### src/rtl/ula_pkg.sv
// rtl/ula_pkg.sv - shared types and constants for the sequential nibble-serial ALU
package ula_pkg;

    localparam int SLICE_W = 4;

    typedef enum logic [2:0] {
        ULA_ADD    = 3'd0,
        ULA_SUB    = 3'd1,
        ULA_AND    = 3'd2,
        ULA_OR     = 3'd3,
        ULA_XOR    = 3'd4,
        ULA_PASS_A = 3'd5
    } ula_op_e;

    typedef enum logic [1:0] {
        IDLE = 2'd0,
        CALC = 2'd1,
        DONE = 2'd2
    } ula_state_e;

endpackage

### src/rtl/ula_fatia_4b.sv
// rtl/ula_fatia_4b.sv - combinational 4-bit ALU slice with carry in/out and carry into bit 3
module ula_fatia_4b
    import ula_pkg::*;
(
    input  logic [3:0] a,
    input  logic [3:0] b,
    input  logic [2:0] op,
    input  logic       cin,
    output logic [3:0] f,
    output logic       cout,
    output logic       c3
);

    logic [3:0] bb;
    logic [3:0] lo;
    logic [1:0] hi;

    // Subtraction is a + ~b with the caller seeding cin=1 on the first slice.
    assign bb = (op == ULA_SUB) ? ~b : b;
    assign lo = {1'b0, a[2:0]} + {1'b0, bb[2:0]} + {3'b000, cin};
    assign hi = {1'b0, a[3]} + {1'b0, bb[3]} + {1'b0, lo[3]};

    always_comb begin
        f    = 4'h0;
        cout = 1'b0;
        c3   = 1'b0;
        case (op)
            ULA_ADD, ULA_SUB: begin
                f    = {hi[0], lo[2:0]};
                cout = hi[1];
                c3   = lo[3];
            end
            ULA_AND:    f = a & b;
            ULA_OR:     f = a | b;
            ULA_XOR:    f = a ^ b;
            ULA_PASS_A: f = a;
            default:    f = 4'h0;
        endcase
    end

endmodule

### src/rtl/ula_sequencial.sv
// rtl/ula_sequencial.sv - WIDTH-bit ALU iterating one 4-bit slice per cycle; optional ULA_FLAGS_EN adds zero/ovf
module ula_sequencial
    import ula_pkg::*;
#(
    parameter int WIDTH = 8
) (
    input  logic             clk,
    input  logic             rst,
    input  logic             in_valid,
    output logic             in_ready,
    input  logic [WIDTH-1:0] a,
    input  logic [WIDTH-1:0] b,
    input  logic [2:0]       op,
    output logic             out_valid,
    input  logic             out_ready,
    output logic [WIDTH-1:0] f,
    output logic             cout
`ifdef ULA_FLAGS_EN
    ,
    output logic             zero,
    output logic             ovf
`endif
);

    localparam int NSLICE = WIDTH / SLICE_W;
    localparam int CNT_W  = (NSLICE > 1) ? $clog2(NSLICE) : 1;

    if ((WIDTH % SLICE_W) != 0 || WIDTH < SLICE_W) begin : g_width_check
        $error("ula_sequencial: WIDTH must be a multiple of 4 and >= 4");
    end

    ula_state_e       state;
    logic [CNT_W-1:0] cnt;
    logic [WIDTH-1:0] a_sh;
    logic [WIDTH-1:0] b_sh;
    logic [2:0]       op_r;
    logic             carry;
    logic [3:0]       s_f;
    logic             s_cout;
    logic             s_c3;
    logic [WIDTH-1:0] f_next;
    logic             last;

    ula_fatia_4b u_fatia (
        .a    (a_sh[SLICE_W-1:0]),
        .b    (b_sh[SLICE_W-1:0]),
        .op   (op_r),
        .cin  (carry),
        .f    (s_f),
        .cout (s_cout),
`ifdef ULA_FLAGS_EN
        .c3   (s_c3)
`else
        .c3   ()
`endif
    );

`ifndef ULA_FLAGS_EN
    assign s_c3 = 1'b0;
`endif

    // Earlier nibbles live in a shadow register so f only changes when the whole result is ready.
    if (WIDTH > SLICE_W) begin : g_shadow
        logic [WIDTH-SLICE_W-1:0] f_sh;
        assign f_next = {s_f, f_sh};
        always_ff @(posedge clk) begin
            if (rst) begin
                f_sh <= '0;
            end else if (state == CALC) begin
                f_sh <= f_next[WIDTH-1:SLICE_W];
            end
        end
    end else begin : g_noshadow
        assign f_next = s_f;
    end

    assign last      = (cnt == CNT_W'(NSLICE - 1));
    assign in_ready  = (state == IDLE);
    assign out_valid = (state == DONE);

    always_ff @(posedge clk) begin
        if (rst) begin
            state <= IDLE;
            cnt   <= '0;
            a_sh  <= '0;
            b_sh  <= '0;
            op_r  <= 3'd0;
            carry <= 1'b0;
            f     <= '0;
            cout  <= 1'b0;
`ifdef ULA_FLAGS_EN
            zero  <= 1'b0;
            ovf   <= 1'b0;
`endif
        end else begin
            case (state)
                IDLE: begin
                    if (in_valid) begin
                        a_sh  <= a;
                        b_sh  <= b;
                        op_r  <= op;
                        carry <= (op == ULA_SUB);
                        cnt   <= '0;
                        state <= CALC;
                    end
                end
                CALC: begin
                    a_sh  <= a_sh >> SLICE_W;
                    b_sh  <= b_sh >> SLICE_W;
                    carry <= s_cout;
                    if (last) begin
                        f     <= f_next;
                        cout  <= s_cout;
`ifdef ULA_FLAGS_EN
                        zero  <= (f_next == '0);
                        ovf   <= s_c3 ^ s_cout;
`endif
                        cnt   <= '0;
                        state <= DONE;
                    end else begin
                        cnt <= cnt + CNT_W'(1);
                    end
                end
                DONE: begin
                    if (out_ready) begin
                        state <= IDLE;
                    end
                end
                default: state <= IDLE;
            endcase
        end
    end

endmodule

### config.mk
export PLATFORM = ihp-sg13g2
export DESIGN_NAME = ula_sequencial
export DESIGN_NICKNAME = d
export VERILOG_FILES = /design/src/rtl/ula_pkg.sv /design/src/rtl/ula_fatia_4b.sv /design/src/rtl/ula_sequencial.sv
export SDC_FILE = /design/constraint.sdc
export NUM_CORES = 1
export LEC_CHECK = 0
export BUFFER_PORTS_ARGS = -buffer_cell sg13g2_buf_2
export CORE_MARGIN = 17
export CORE_UTILIZATION = 53
export DETAILED_ROUTE_END_ITERATION = 6
export PLACE_DENSITY = 0.88
export SYNTH_ARGS = -nofsm -noshare
export SYNTH_HDL_FRONTEND = slang
export SYNTH_SLANG_ARGS = --single-unit
### constraint.sdc
create_clock -name clk -period 1.57 [get_ports clk]
set_input_delay 0.157 -clock clk [delete_from_list [all_inputs] [get_ports clk]]
set_output_delay 0.157 -clock clk [all_outputs]
set_load 0.03 [all_outputs]
* After elaboration in Yosys (flattened, before gate mapping)
Index checks and enable logic that the tools add are counted.
** Cells by class
- $add $sub $neg :: 5
- Equality and inequality tests :: 11
- Mux-type cells :: 16
- Bitwise logic cells :: 4
- Reduce and logical (&&, ||, !) cells :: 8
** Operator list (count)
- case mux 8 bit (2 select lines) :: 2
- case mux 4 bit (5 select lines) :: 1
- two-way mux 8 bit :: 2
- == test 3 x 1 -> 1 bit (second input constant) :: 2
- == test 3 x 2 -> 1 bit (second input constant) :: 2
- == test 3 bit (second input constant) :: 2
- two-way mux 2 bit :: 3
- case mux 2 bit (3 select lines) :: 1
- AND reduction 2 bit :: 3
- adder 3 x 3 -> 4 bit :: 1
- adder 4 x 1 -> 4 bit :: 1
- AND 4 bit :: 1
- two-way mux 1 bit :: 4
- two-way mux 4 bit :: 1
- inequality test 2 bit (second input constant) :: 2
- inverter 4 bit :: 1
- bitwise OR 4 bit :: 1
- case mux 1 bit (2 select lines) :: 2
- bitwise XOR 4 bit :: 1
- zero test 3 bit :: 1
- AND reduction 3 bit :: 1
- adder 1 x 1 -> 2 bit :: 1
- adder 2 x 1 -> 2 bit :: 1
- == test 2 x 1 -> 1 bit (second input constant) :: 1
- other kinds (6) :: 6
** Word-level totals
- Bits in registers :: 36
- Input port bits :: 23
- Output and inout bits :: 11

* Depth between registers and ports, before layout
Gate-level depths: netlist of run 1.
- Depth in word-level cells :: 7
- Mapped depth :: 11
- Gate-level depth less buffers :: 8

* By module
From an unflattened synthesis of run 1, not the netlist that was laid out.
** Unflattened totals
- Cells, all modules :: 332
- Area total of the unflattened synthesis :: 4673.6 µm²
** By module, submodules not included
- ula_sequencial :: instances 1, cells each 190, area an instance 3289.5 µm²
- ula_fatia_4b :: instances 1, cells each 142, area an instance 1384.1 µm²

* Least setup slack after synthesis of run 1
No wires, ideal clock.
- Kind :: reg-to-reg
- Start :: register op_r[0]
- End :: register f[7]
- Library setup time :: 0.139 ns
- Arrival time :: 1.323 ns
- Slack :: 0.107 ns
- Cell stages (with the launch flop) :: 10
- Period minus slack after synthesis :: 1.463 ns
- Cells stage by stage :: dfrbpq_1 > buf_8 > nor2b_2 > a221oi_1 > a221oi_1 > o21ai_1 > nor2_2 > a21o_1 > nand4_1 > a221oi_1
** On the way
- Word-level cells in the longest chain between the ends :: 6
- Elaborated cells between the ends (all ways) :: 13
** Ends and longest elaborated chain
- from (decl) :: line ula_sequencial.sv:36 : logic [2:0] op_r;
- from (signal assigned) :: line ula_sequencial.sv:101 : op_r <= op;
- == test 3 x 1 -> 1 bit :: line ula_fatia_4b.sv:19, ula_fatia_4b.sv:27
- two-way mux 4 bit :: line ula_fatia_4b.sv:19 : assign bb = (op == ULA_SUB) ? ~b : b;
- adder 3 x 3 -> 4 bit :: line ula_fatia_4b.sv:20 : assign lo = {1'b0, a[2:0]} + {1'b0, bb[2:0]} + {3'b000, cin};
- adder 4 x 1 -> 4 bit :: line ula_fatia_4b.sv:20
- adder 2 x 1 -> 2 bit :: line ula_fatia_4b.sv:21 : assign hi = {1'b0, a[3]} + {1'b0, bb[3]} + {1'b0, lo[3]};
- case mux 4 bit (5 select lines) (*) :: line ula_fatia_4b.sv:27 : case (op)
- to (signal assigned) :: line ula_sequencial.sv:112 : f <= f_next;
- to (decl) :: line ula_sequencial.sv:16 : output logic [WIDTH-1:0] f,
Mark *: on every way between the ends. The rest lies on a longest branch, timed or not.
A chain may end at the register's enable or synchronous reset.

* Worst setup path after layout of run 1
- Start :: register op_r[0]
- End :: register g_shadow.f_sh[1]
** On the way
- Word-level cells in the longest chain between the ends :: 5
- Elaborated cells between the ends (all ways) :: 11
** Ends and longest elaborated chain
- == test 3 x 1 -> 1 bit :: line ula_fatia_4b.sv:19, ula_fatia_4b.sv:27
- two-way mux 4 bit :: line ula_fatia_4b.sv:19
- adder 3 x 3 -> 4 bit :: line ula_fatia_4b.sv:20
- adder 4 x 1 -> 4 bit :: line ula_fatia_4b.sv:20
- case mux 4 bit (5 select lines) (*) :: line ula_fatia_4b.sv:27
- to (signal assigned) :: line ula_sequencial.sv:70 : f_sh <= f_next[WIDTH-1:SLICE_W];
- to (decl) :: line ula_sequencial.sv:64 : logic [WIDTH-SLICE_W-1:0] f_sh;
Marked as above.

==> results_dict.tcl, run 1 <==
set metrics [dict create \
    grt_pass1_wl_um 15300 \
    p_leak_nw 185 \
    syn_area_mm2 0.00454 \
    cts_hold_buf 0 \
    antenna_found_initial 0 \
    final_core_util 0.679 \
    cp.required_ns 1.65 \
    instances_no_fill 448 \
    overflow 0 \
    synth_top_area_share 0.389 \
    insertion_delay_ns 0.22 \
    yosysUniqueCellTypes 29 \
    tapCellCount 0 \
    core_area_mm2 0.00801 \
    fin_crit_sh 0.993 \
    r2r-end "g_shadow.f_sh[1]$_SDFFE_PP0P_" \
    regToRegSetupSlack_ns 0.01 \
    rsz0062_at_grt "yes" \
    crit_cells 11 \
    io_buffers 33 \
    setup_viol 0 \
    power_switching_w 0.000489 \
    critPathKind "reg -> reg" \
    start_util 0.566 \
    cp_max_fo 7 \
    pin_count 34 \
    seqPwrFrac 0.622 \
    clock-sinks 36 \
    hold_violations 0 \
    finalClockSkew_ns 0.00716 \
    dieHeight_um 127 \
    tns_ns 0 \
    ant_nets 0 \
    critPathLaunchType "flop" \
    fin_nets 469 \
    p_per_area_mw_per_mm2 397 \
    ir_drop_mv 3.70 \
    clock.fmax_ghz 0.641 \
    worstSetupEndpoint "g_shadow.f_sh[1]$_SDFFE_PP0P_" \
    ys_ff_latch 36 \
    wl_per_cell_um 22.2 \
    vias 2752 \
    antenna_cells 0 \
    root_buffer "buf_4" \
    totalWireLength_um 9940 \
    dieWidth_um 127 \
    min_path_type "in -> reg" \
    cts_made_buffers 9 \
    tightest_slew_ns 0.253 \
    critPathTopFamily "compound AO/OA/AOI/OAI gates" \
    reg2regPathDepth 11 \
    cp.arrival_ns 1.64 \
    area_growth_pct 19.9 \
    cts_tree "built" \
    drc_errors 0 \
    cap_violations 0 \
    hpwl_um 7330 \
    grt_max_degree 9 \
    critPathLaunch "op_r[0]$_SDFFE_PP0P_" \
    drive_gt1_frac 0.138 \
    yosys_warnings 1 \
    synth_flop_cell "dfrbpq_1" \
    drv_fanout 0 \
    critical-path-max-stage-delay_ns 0.22 \
    routabilityCongestion 0.551 \
    crit-reg2reg-launch "op_r[0]$_SDFFE_PP0P_" \
    clock_path_buffers 2 \
    fin_crit_ns 1.56 \
    slowest_stage "dfrbpq_2" \
    clkTransAtPathRegs_ns 0.05 \
    syn_inst 348 \
    combPwrFrac 0.172 \
    die_area_mm2 0.0160 \
    dr.pass1.iters 4 \
    synth_area_leader_cell "dfrbpq_1" \
    dp_slack_ns 0.0556 \
    clockPowerShare 0.205 \
    drv_slew 0 \
    synth-seq-area-share 0.389 \
    worst_slack_ns 0.0107 \
    path_cells "nor2b_2, buf_1, buf_1, a21oi_1, o21ai_1, o21ai_1, buf_2, nand2_1, a22oi_1, and2_1, a221oi_1" \
    avgViaCountPerCell 6.14 \
    first_iter_violations 303 \
    crit_path_end_kind "flop" \
    grtUsageTotal 0.0841 \
    critPathBufInv 3 \
    synth.area.top_cells "dfrbpq_1, a21oi_1, nor2_1" \
    rows 23 \
    dp_cells 423 \
    p_sw_frac 0.227 \
    internal-power_w 0.00167 \
    synth_area_per_cell_um2 13.0 \
    h-tree-depth 3 \
    relSlewSlack 0.899 \
    grt_pass1_vias 2618 \
    status "finished clean" \
]
## Yosys cell counts, types with 4 or more instances
cell / n
a21oi_1: 47
nor2_1: 46
nand2_1: 44
dfrbpq_1: 36
o21ai_1: 26
buf_1: 25
nor3_1: 22
a22oi_1: 13
inv_1: 12
nand3_1: 11
and2_1: 8
or2_1: 8
a221oi_1: 7
a21o_1: 6
and3_1: 5
nor2b_1: 5
nor4_1: 4
or3_1: 4
## kinds of logic (layout without fill, tap and decap cells)
kind of cell / Yosys count / after routing / share of synthesized area
DFF: 36 / 36 / 0.389
other: 1 / 36 / 0.00160
muxes: 3 / 3 / 0.0120
and+or+nand+nor: 167 / 167 / 0.311
xor gates and xnor gates: 2 / 2 / 0.00640
buffers and inverters: 40 / 105 / 0.0636
AOI/OAI and AO/OA: 99 / 99 / 0.216
## timing repair
| item | 4_1_cts | 5_1_grt |
|---|---|---|
| resized for setup | 0 | 14 |
| endpoints found under the setup margin | 0 | 8 |
| endpoints found under the hold margin | 0 | 0 |
| setup buffers | 0 | 12 |
## layout by cell type (no fill, tap or decap), types with 6 or more instances in the layout
cell type	instances
o21ai_1	26
nand2_1	44
buf_1	41
a22oi_1	13
a21oi_1	43
tiehi	36
nor3_1	21
nand3_1	11
dfrbpq_1	32
and2_1	8
nor2_1	46
a21o_1	6
buf_2	38
inv_1	15
buf_4	9
a221oi_1	7
or2_1	8
## registers in the layout (all words and copies together) (netlist names)
name,count
a_sh,8
b_sh,8
f,8
g_shadow.f_sh,4
op_r,3
state,2
carry,1
cnt,1
cout,1
## power groups by stage
stage	clock network, W	logic [W]	registers, W
after floorplan	0	0.000257	0.00134
final	0.000443	0.000372	0.00134
after global placement	0	0.000333	0.00135
after CTS	0.000452	0.000347	0.00134
after detailed placement	0	0.000345	0.00135
after global routing	0.000497	0.000413	0.00135
## worst min path at each step
stage	depth (start not counted)	start	to
final	2	rst	state[1]$_SDFFE_PP0P_
after global routing	2	rst	state[1]$_SDFFE_PP0P_
after CTS	2	rst	state[1]$_SDFFE_PP0P_
after detailed placement	2	g_shadow.f_sh[3]$_SDFFE_PP0P_	f[3]$_SDFFE_PP0P_
after global placement	2	g_shadow.f_sh[3]$_SDFFE_PP0P_	f[3]$_SDFFE_PP0P_
after floorplan	2	a[4]	a_sh[4]$_SDFFE_PP0P_
## area by class of cell
class | count | area, um^2
Timing Repair Buffer | 80 | 666
Multi-Input combinational cell | 271 | 2520
Sequential cell | 36 | 1770
Tie cell | 36 | 261
Inverter | 12 | 67.1
Clock inverter | 4 | 21.8
Clock buffer | 9 | 131
Fill cell | 410 | 2570
## stage by stage
| stage | area, um^2 | power, W | hold slack (ns) |
|---|---|---|---|
| global placement | 5140 | 0.00169 | 0.283 |
| floorplan | 4790 | 0.00160 | 0.271 |
| detailed placement | 5140 | 0.00170 | 0.290 |
| finish | 5440 | 0.00216 | 0.0772 |
| CTS | 5290 | 0.00214 | 0.0707 |
| global route | 5440 | 0.00226 | 0.0552 |
## layer usage
layer | track usage | wire length, um | part of all wire
Metal4 | 0.00533 | 1040 | 0.10
Metal3 | 0.127 | 4040 | 0.41
Metal5 | 0 | 31 | 0.0031
Metal2 | 0.215 | 4830 | 0.49
Note: power is estimated with default switching activity, not from simulation.
==> run 2: changes to the inputs <==
- PLACE_DENSITY: 0.88 -> 0.81
==> results_dict.tcl, run 2 (synthesis results as in run 1) <==
set metrics [dict create \
    grt_pass1_wl_um 15800 \
    dp_slack_ns 0.0670 \
    cp.required_ns 1.67 \
    drive_gt1_frac 0.129 \
    grt_max_degree 9 \
    dieWidth_um 127 \
    tapCellCount 0 \
    relSlewSlack 0.891 \
    clkTransAtPathRegs_ns 0.05 \
    routabilityCongestion 0.541 \
    critPathBufInv 2 \
    wl_metal2_um 4890 \
    r2r-end "f[6]$_SDFFE_PP0P_" \
    core_area_mm2 0.00801 \
    slowest_stage "dfrbpq_2" \
    ant_nets 0 \
    antenna_cells 0 \
    crit_path_end_kind "flop" \
    critPathLaunchType "flop" \
    pin_count 34 \
    clockPowerShare 0.208 \
    wl_metal3_um 4160 \
    hold_violations 0 \
    p_per_area_mw_per_mm2 397 \
    instances_no_fill 450 \
    status "finished clean" \
    setup_viol 0 \
    holdPathEnd "state[1]$_SDFFE_PP0P_" \
    critPathKind "reg -> reg" \
    cts_tree "built" \
    vias 2659 \
    rows 23 \
    clock.fmax_ghz 0.668 \
    grtUsageTotal 0.0856 \
    seqPwrFrac 0.623 \
    dp_cells 427 \
    critPathTopFamily "compound AO/OA/AOI/OAI gates" \
    dpl_cell_area_mm2 0.00517 \
    critical-path-max-stage-delay_ns 0.22 \
    fin_crit_sh 0.953 \
    clock-sinks 36 \
    design_area_mm2 0.00544 \
    ir_drop_mv 6.25 \
    crit-reg2reg-launch "op_r[0]$_SDFFE_PP0P_" \
    cts_made_buffers 9 \
    total_power_w 0.00216 \
    root_buffer "buf_4" \
    overflow 0 \
    p_sw_frac 0.228 \
    highest_layer "Metal5" \
    power_switching_w 0.000492 \
    insertion_delay_ns 0.22 \
    worst_slack_ns 0.0740 \
    cap_violations 0 \
    cp_max_fo 5 \
    p_leak_nw 184 \
    drv_fanout 0 \
    min_path_type "in -> reg" \
    drc_errors 0 \
    min_from "rst" \
    final_cell_mix "nor2_1, buf_1, nand2_1, a21oi_1" \
    layout_commonest_cell "nor2_1" \
    avgViaCountPerCell 5.91 \
    internal-power_w 0.00167 \
    finalClockSkew_ns 0.00839 \
    combPwrFrac 0.169 \
    cp.arrival_ns 1.59 \
    wl_per_cell_um 21.4 \
    tightest_slew_ns 0.274 \
    io_buffers 33 \
    die_area_mm2 0.0160 \
    fin_crit_ns 1.50 \
    h-tree-depth 3 \
    start_util 0.566 \
    area_growth_pct 19.9 \
    fin_nets 471 \
    clock_path_buffers 2 \
    reg2regPathDepth 10 \
    hpwl_um 7440 \
    wl_metal4_um 559 \
    top_regs "a_sh x8, b_sh x8, f x8" \
    dieHeight_um 127 \
    antenna_found_initial 0 \
    dr.pass1.iters 4 \
    cpMostUsedCell "a21oi_1" \
    min_path_cells 2 \
    regToRegSetupSlack_ns 0.07 \
    totalWireLength_um 9610 \
    drv_slew 0 \
    first_iter_violations 176 \
    path_cells "nor2b_2, buf_1, a21oi_1, a221oi_1, buf_2, a22oi_1, nor3_1, a21oi_1, a21oi_1, o21ai_1" \
    grt_pass1_vias 2682 \
]
run 2: cell types whose count changed in the layout (fill, tap and decap cells not counted), sizes merged:
cell  delta
buf      +2
run 2: routing by layer:
layer | track usage | vias up
Metal1 | - | 1401
Metal2 | 0.211 | 1164
Metal3 | 0.134 | 92
Metal4 | 0.00651 | 2
Metal5 | 0 | -
run 2: worst max-delay path by stage:
| stage | slack, ns | startpoint | cells past startpoint | endpoint |
|---|---|---|---|---|
| 2_1_floorplan | 0.11 | op_r[0]$_SDFFE_PP0P_ | 9 | f[7]$_SDFFE_PP0P_ |
| 3_3_place_gp | 0.11 | op_r[1]$_SDFFE_PP0P_ | 8 | g_shadow.f_sh[3]$_SDFFE_PP0P_ |
| 3_5_place_dp | 0.07 | op_r[0]$_SDFFE_PP0P_ | 10 | g_shadow.f_sh[1]$_SDFFE_PP0P_ |
| 4_1_cts | 0.05 | op_r[0]$_SDFFE_PP0P_ | 9 | f[6]$_SDFFE_PP0P_ |
| 5_1_grt | -0.02 | op_r[2]$_SDFFE_PP0P_ | 8 | f[7]$_SDFFE_PP0P_ |
| 6_report | 0.07 | op_r[0]$_SDFFE_PP0P_ | 10 | f[6]$_SDFFE_PP0P_ |
run 2: through the flow:
step / hold WS, ns / util / TNS [ns]
3_5_place_dp: 0.285 / 0.645 / 0
3_3_place_gp: 0.285 / 0.645 / 0
4_1_cts: 0.0844 / 0.664 / 0
5_1_grt: 0.0826 / 0.679 / -0.0284
2_1_floorplan: 0.271 / - / 0
6_report: 0.0955 / 0.679 / 0
run 2: timing repair:
item,CTS,global route
setup endpoints to repair,0,8
setup buffers,0,10
hold buffers,0,0
gates resized for setup,0,10
run 2: power groups by stage:
stage	Combinational, W	Sequential (W)	Clock (W)
after floorplan	0.000257	0.00134	0
after detailed placement	0.000346	0.00136	0
final	0.000365	0.00135	0.000449
after CTS	0.000348	0.00134	0.000462
after global routing	0.000410	0.00135	0.000504
after global placement	0.000339	0.00136	0
run 2: layout make-up:
type                       count  area [um^2]
multi-input combinational    271         2510
timing repair buffer          82          677
clock buffer                   9          131
fill                         419         2570
sequential                    36         1770
tie                           36          261
inverter                      12         67.1
clock inverter                 4         21.8
==> run 3: changes to the inputs <==
- CORE_UTILIZATION: 53 -> 59
- PLACE_DENSITY: 0.81 -> 0.85
- clock period: 1.57 -> 1.4 ns (I/O delays scaled with it)
==> results_dict.tcl, run 3 (synthesis results as in run 1) <==
set metrics [dict create \
    min_path_type "in -> reg" \
    hold_violations 0 \
    clock-sinks 36 \
    dieWidth_um 122 \
    critical-path-max-stage-delay_ns 0.21 \
    p_per_area_mw_per_mm2 427 \
    rsz0062_at_grt "yes" \
    cap_violations 0 \
    cp.arrival_ns 1.59 \
    crit-reg2reg-launch "op_r[2]$_SDFFE_PP0P_" \
    cp.required_ns 1.48 \
    crit_path_end_kind "flop" \
    worst_hold_slack_ns 0.0925 \
    violations "negative setup slack" \
    die_area_mm2 0.0148 \
    tapCellCount 0 \
    grt_pass1_vias 2662 \
    io_buffers 33 \
    grt_max_degree 9 \
    ant_nets 0 \
    grt_pass1_wl_um 15800 \
    antenna_cells 0 \
    drive_gt1_frac 0.178 \
    rows 22 \
    pin_count 34 \
    h-tree-depth 3 \
    root_buffer "buf_4" \
    routabilityCongestion 0.514 \
    layout_commonest_cell "buf_1" \
    insertion_delay_ns 0.23 \
    final-seq-area_mm2 0.00177 \
    critPathLaunchType "flop" \
    drc_errors 0 \
    min_from "rst" \
    first_iter_violations 268 \
    top_regs "a_sh x8, b_sh x8, f x8" \
    fin_crit_sh 1.08 \
    cts_made_buffers 9 \
    core_area_mm2 0.00726 \
    slowest_stage "a221oi_1" \
    fill_cells 318 \
    dp_slack_ns -0.105 \
    final_core_util 0.790 \
    dpl_cell_area_mm2 0.00529 \
    critPathBufInv 2 \
    avgViaCountPerCell 6.00 \
    wl_per_cell_um 21.1 \
    design_area_mm2 0.00574 \
    start_util 0.624 \
    clock_path_buffers 2 \
    finalClockSkew_ns 0.00664 \
    vias 2837 \
    drv_fanout 0 \
    area_growth_pct 26.5 \
    p_leak_nw 128 \
    final_cell_mix "buf_1, buf_2, nor2_1, nand2_1, a21oi_1" \
    ir_drop_mv 6.67 \
    worst_slack_ns -0.108 \
    total_power_w 0.00245 \
    relSlewSlack 0.911 \
    clock.fmax_ghz 0.663 \
    antenna_found_initial 0 \
    regToRegSetupSlack_ns -0.11 \
    critPathTopFamily "compound AO/OA/AOI/OAI gates" \
    dieHeight_um 122 \
    status "finished, violations left" \
    tightest_slew_ns 0.223 \
    fin_nets 494 \
    setup_viol 8 \
    totalWireLength_um 10000 \
    critPathKind "reg -> reg" \
    path_cells "nand2b_2, buf_1, nor2_1, a221oi_1, o21ai_1, nor2_2, buf_1, o21ai_1, and4_1, a221oi_1" \
    drv_slew 0 \
    cp_max_fo 7 \
    cts_tree "built" \
    hpwl_um 7650 \
    overflow 0 \
    clkTransAtPathRegs_ns 0.04 \
    fin_crit_ns 1.51 \
    critPathLaunch "op_r[2]$_SDFFE_PP0P_" \
    multi_input_area_mm2 0.00258 \
    grtUsageTotal 0.0943 \
    dr.pass1.iters 4 \
]
-- run 3: cell count changes in the layout (fill, tap and decap cells not counted), sizes merged --
cell | before | now
buf | 91 | 114
-- run 3: path summary, 6_finish.rpt --
path / endpoint / depth (start not counted)
min: op_r[2]$_SDFFE_PP0P_ / 2
max: f[7]$_SDFFE_PP0P_ / 10
min reg2reg: f[3]$_SDFFE_PP0P_ / 2
max reg2reg: f[7]$_SDFFE_PP0P_ / 10
-- run 3: repair_timing --
item | 4_1_cts | 5_1_grt
hold buffers | 0 | 0
setup endpoints to repair | 8 | 10
pin swaps | 10 | 10
gates resized for setup | 14 | 19
setup buffers | 15 | 7
-- run 3: layer usage --
layer / up-vias / track usage / wire length (um) / share of wire
Metal5: - / 0 / 0 / 0
Metal2: 1224 / 0.251 / 5070 / 0.51
Metal4: 0 / 0.00868 / 1000 / 0.10
Metal1: 1450 / - / - / -
Metal3: 163 / 0.133 / 3930 / 0.39
-- run 3: layout make-up --
cell class | instances | area share
Clock buffer | 9 | 0.0228
Clock inverter | 4 | 0.00379
Inverter | 12 | 0.0114
Multi-Input combinational cell | 271 | 0.450
Sequential cell | 36 | 0.309
Tie cell | 36 | 0.0455
Timing Repair Buffer | 105 | 0.158
-- run 3: power by group --
part | internal (W) | switching, W
Clock | 0.000244 | 0.000241
Combinational | 0.000191 | 0.000271
Sequential | 0.00147 | 0.0000379
Total | 0.00190 | 0.000550
-- run 3: through the flow --
step                std cells  TNS (ns)
floorplan                 383   -0.0597
CTS                       469    -0.132
detailed placement        441    -0.531
finish                    473    -0.586
global placement          441    -0.245
global route              473     -1.27
-- run 3: worst reg2reg max path: stages (launching register included) --
cell,delay [ns]
dfrbpq_2,0.20
nand2b_2,0.11
buf_1,0.08
nor2_1,0.03
a221oi_1,0.21
o21ai_1,0.16
nor2_2,0.15
buf_1,0.11
o21ai_1,0.06
and4_1,0.12
a221oi_1,0.13
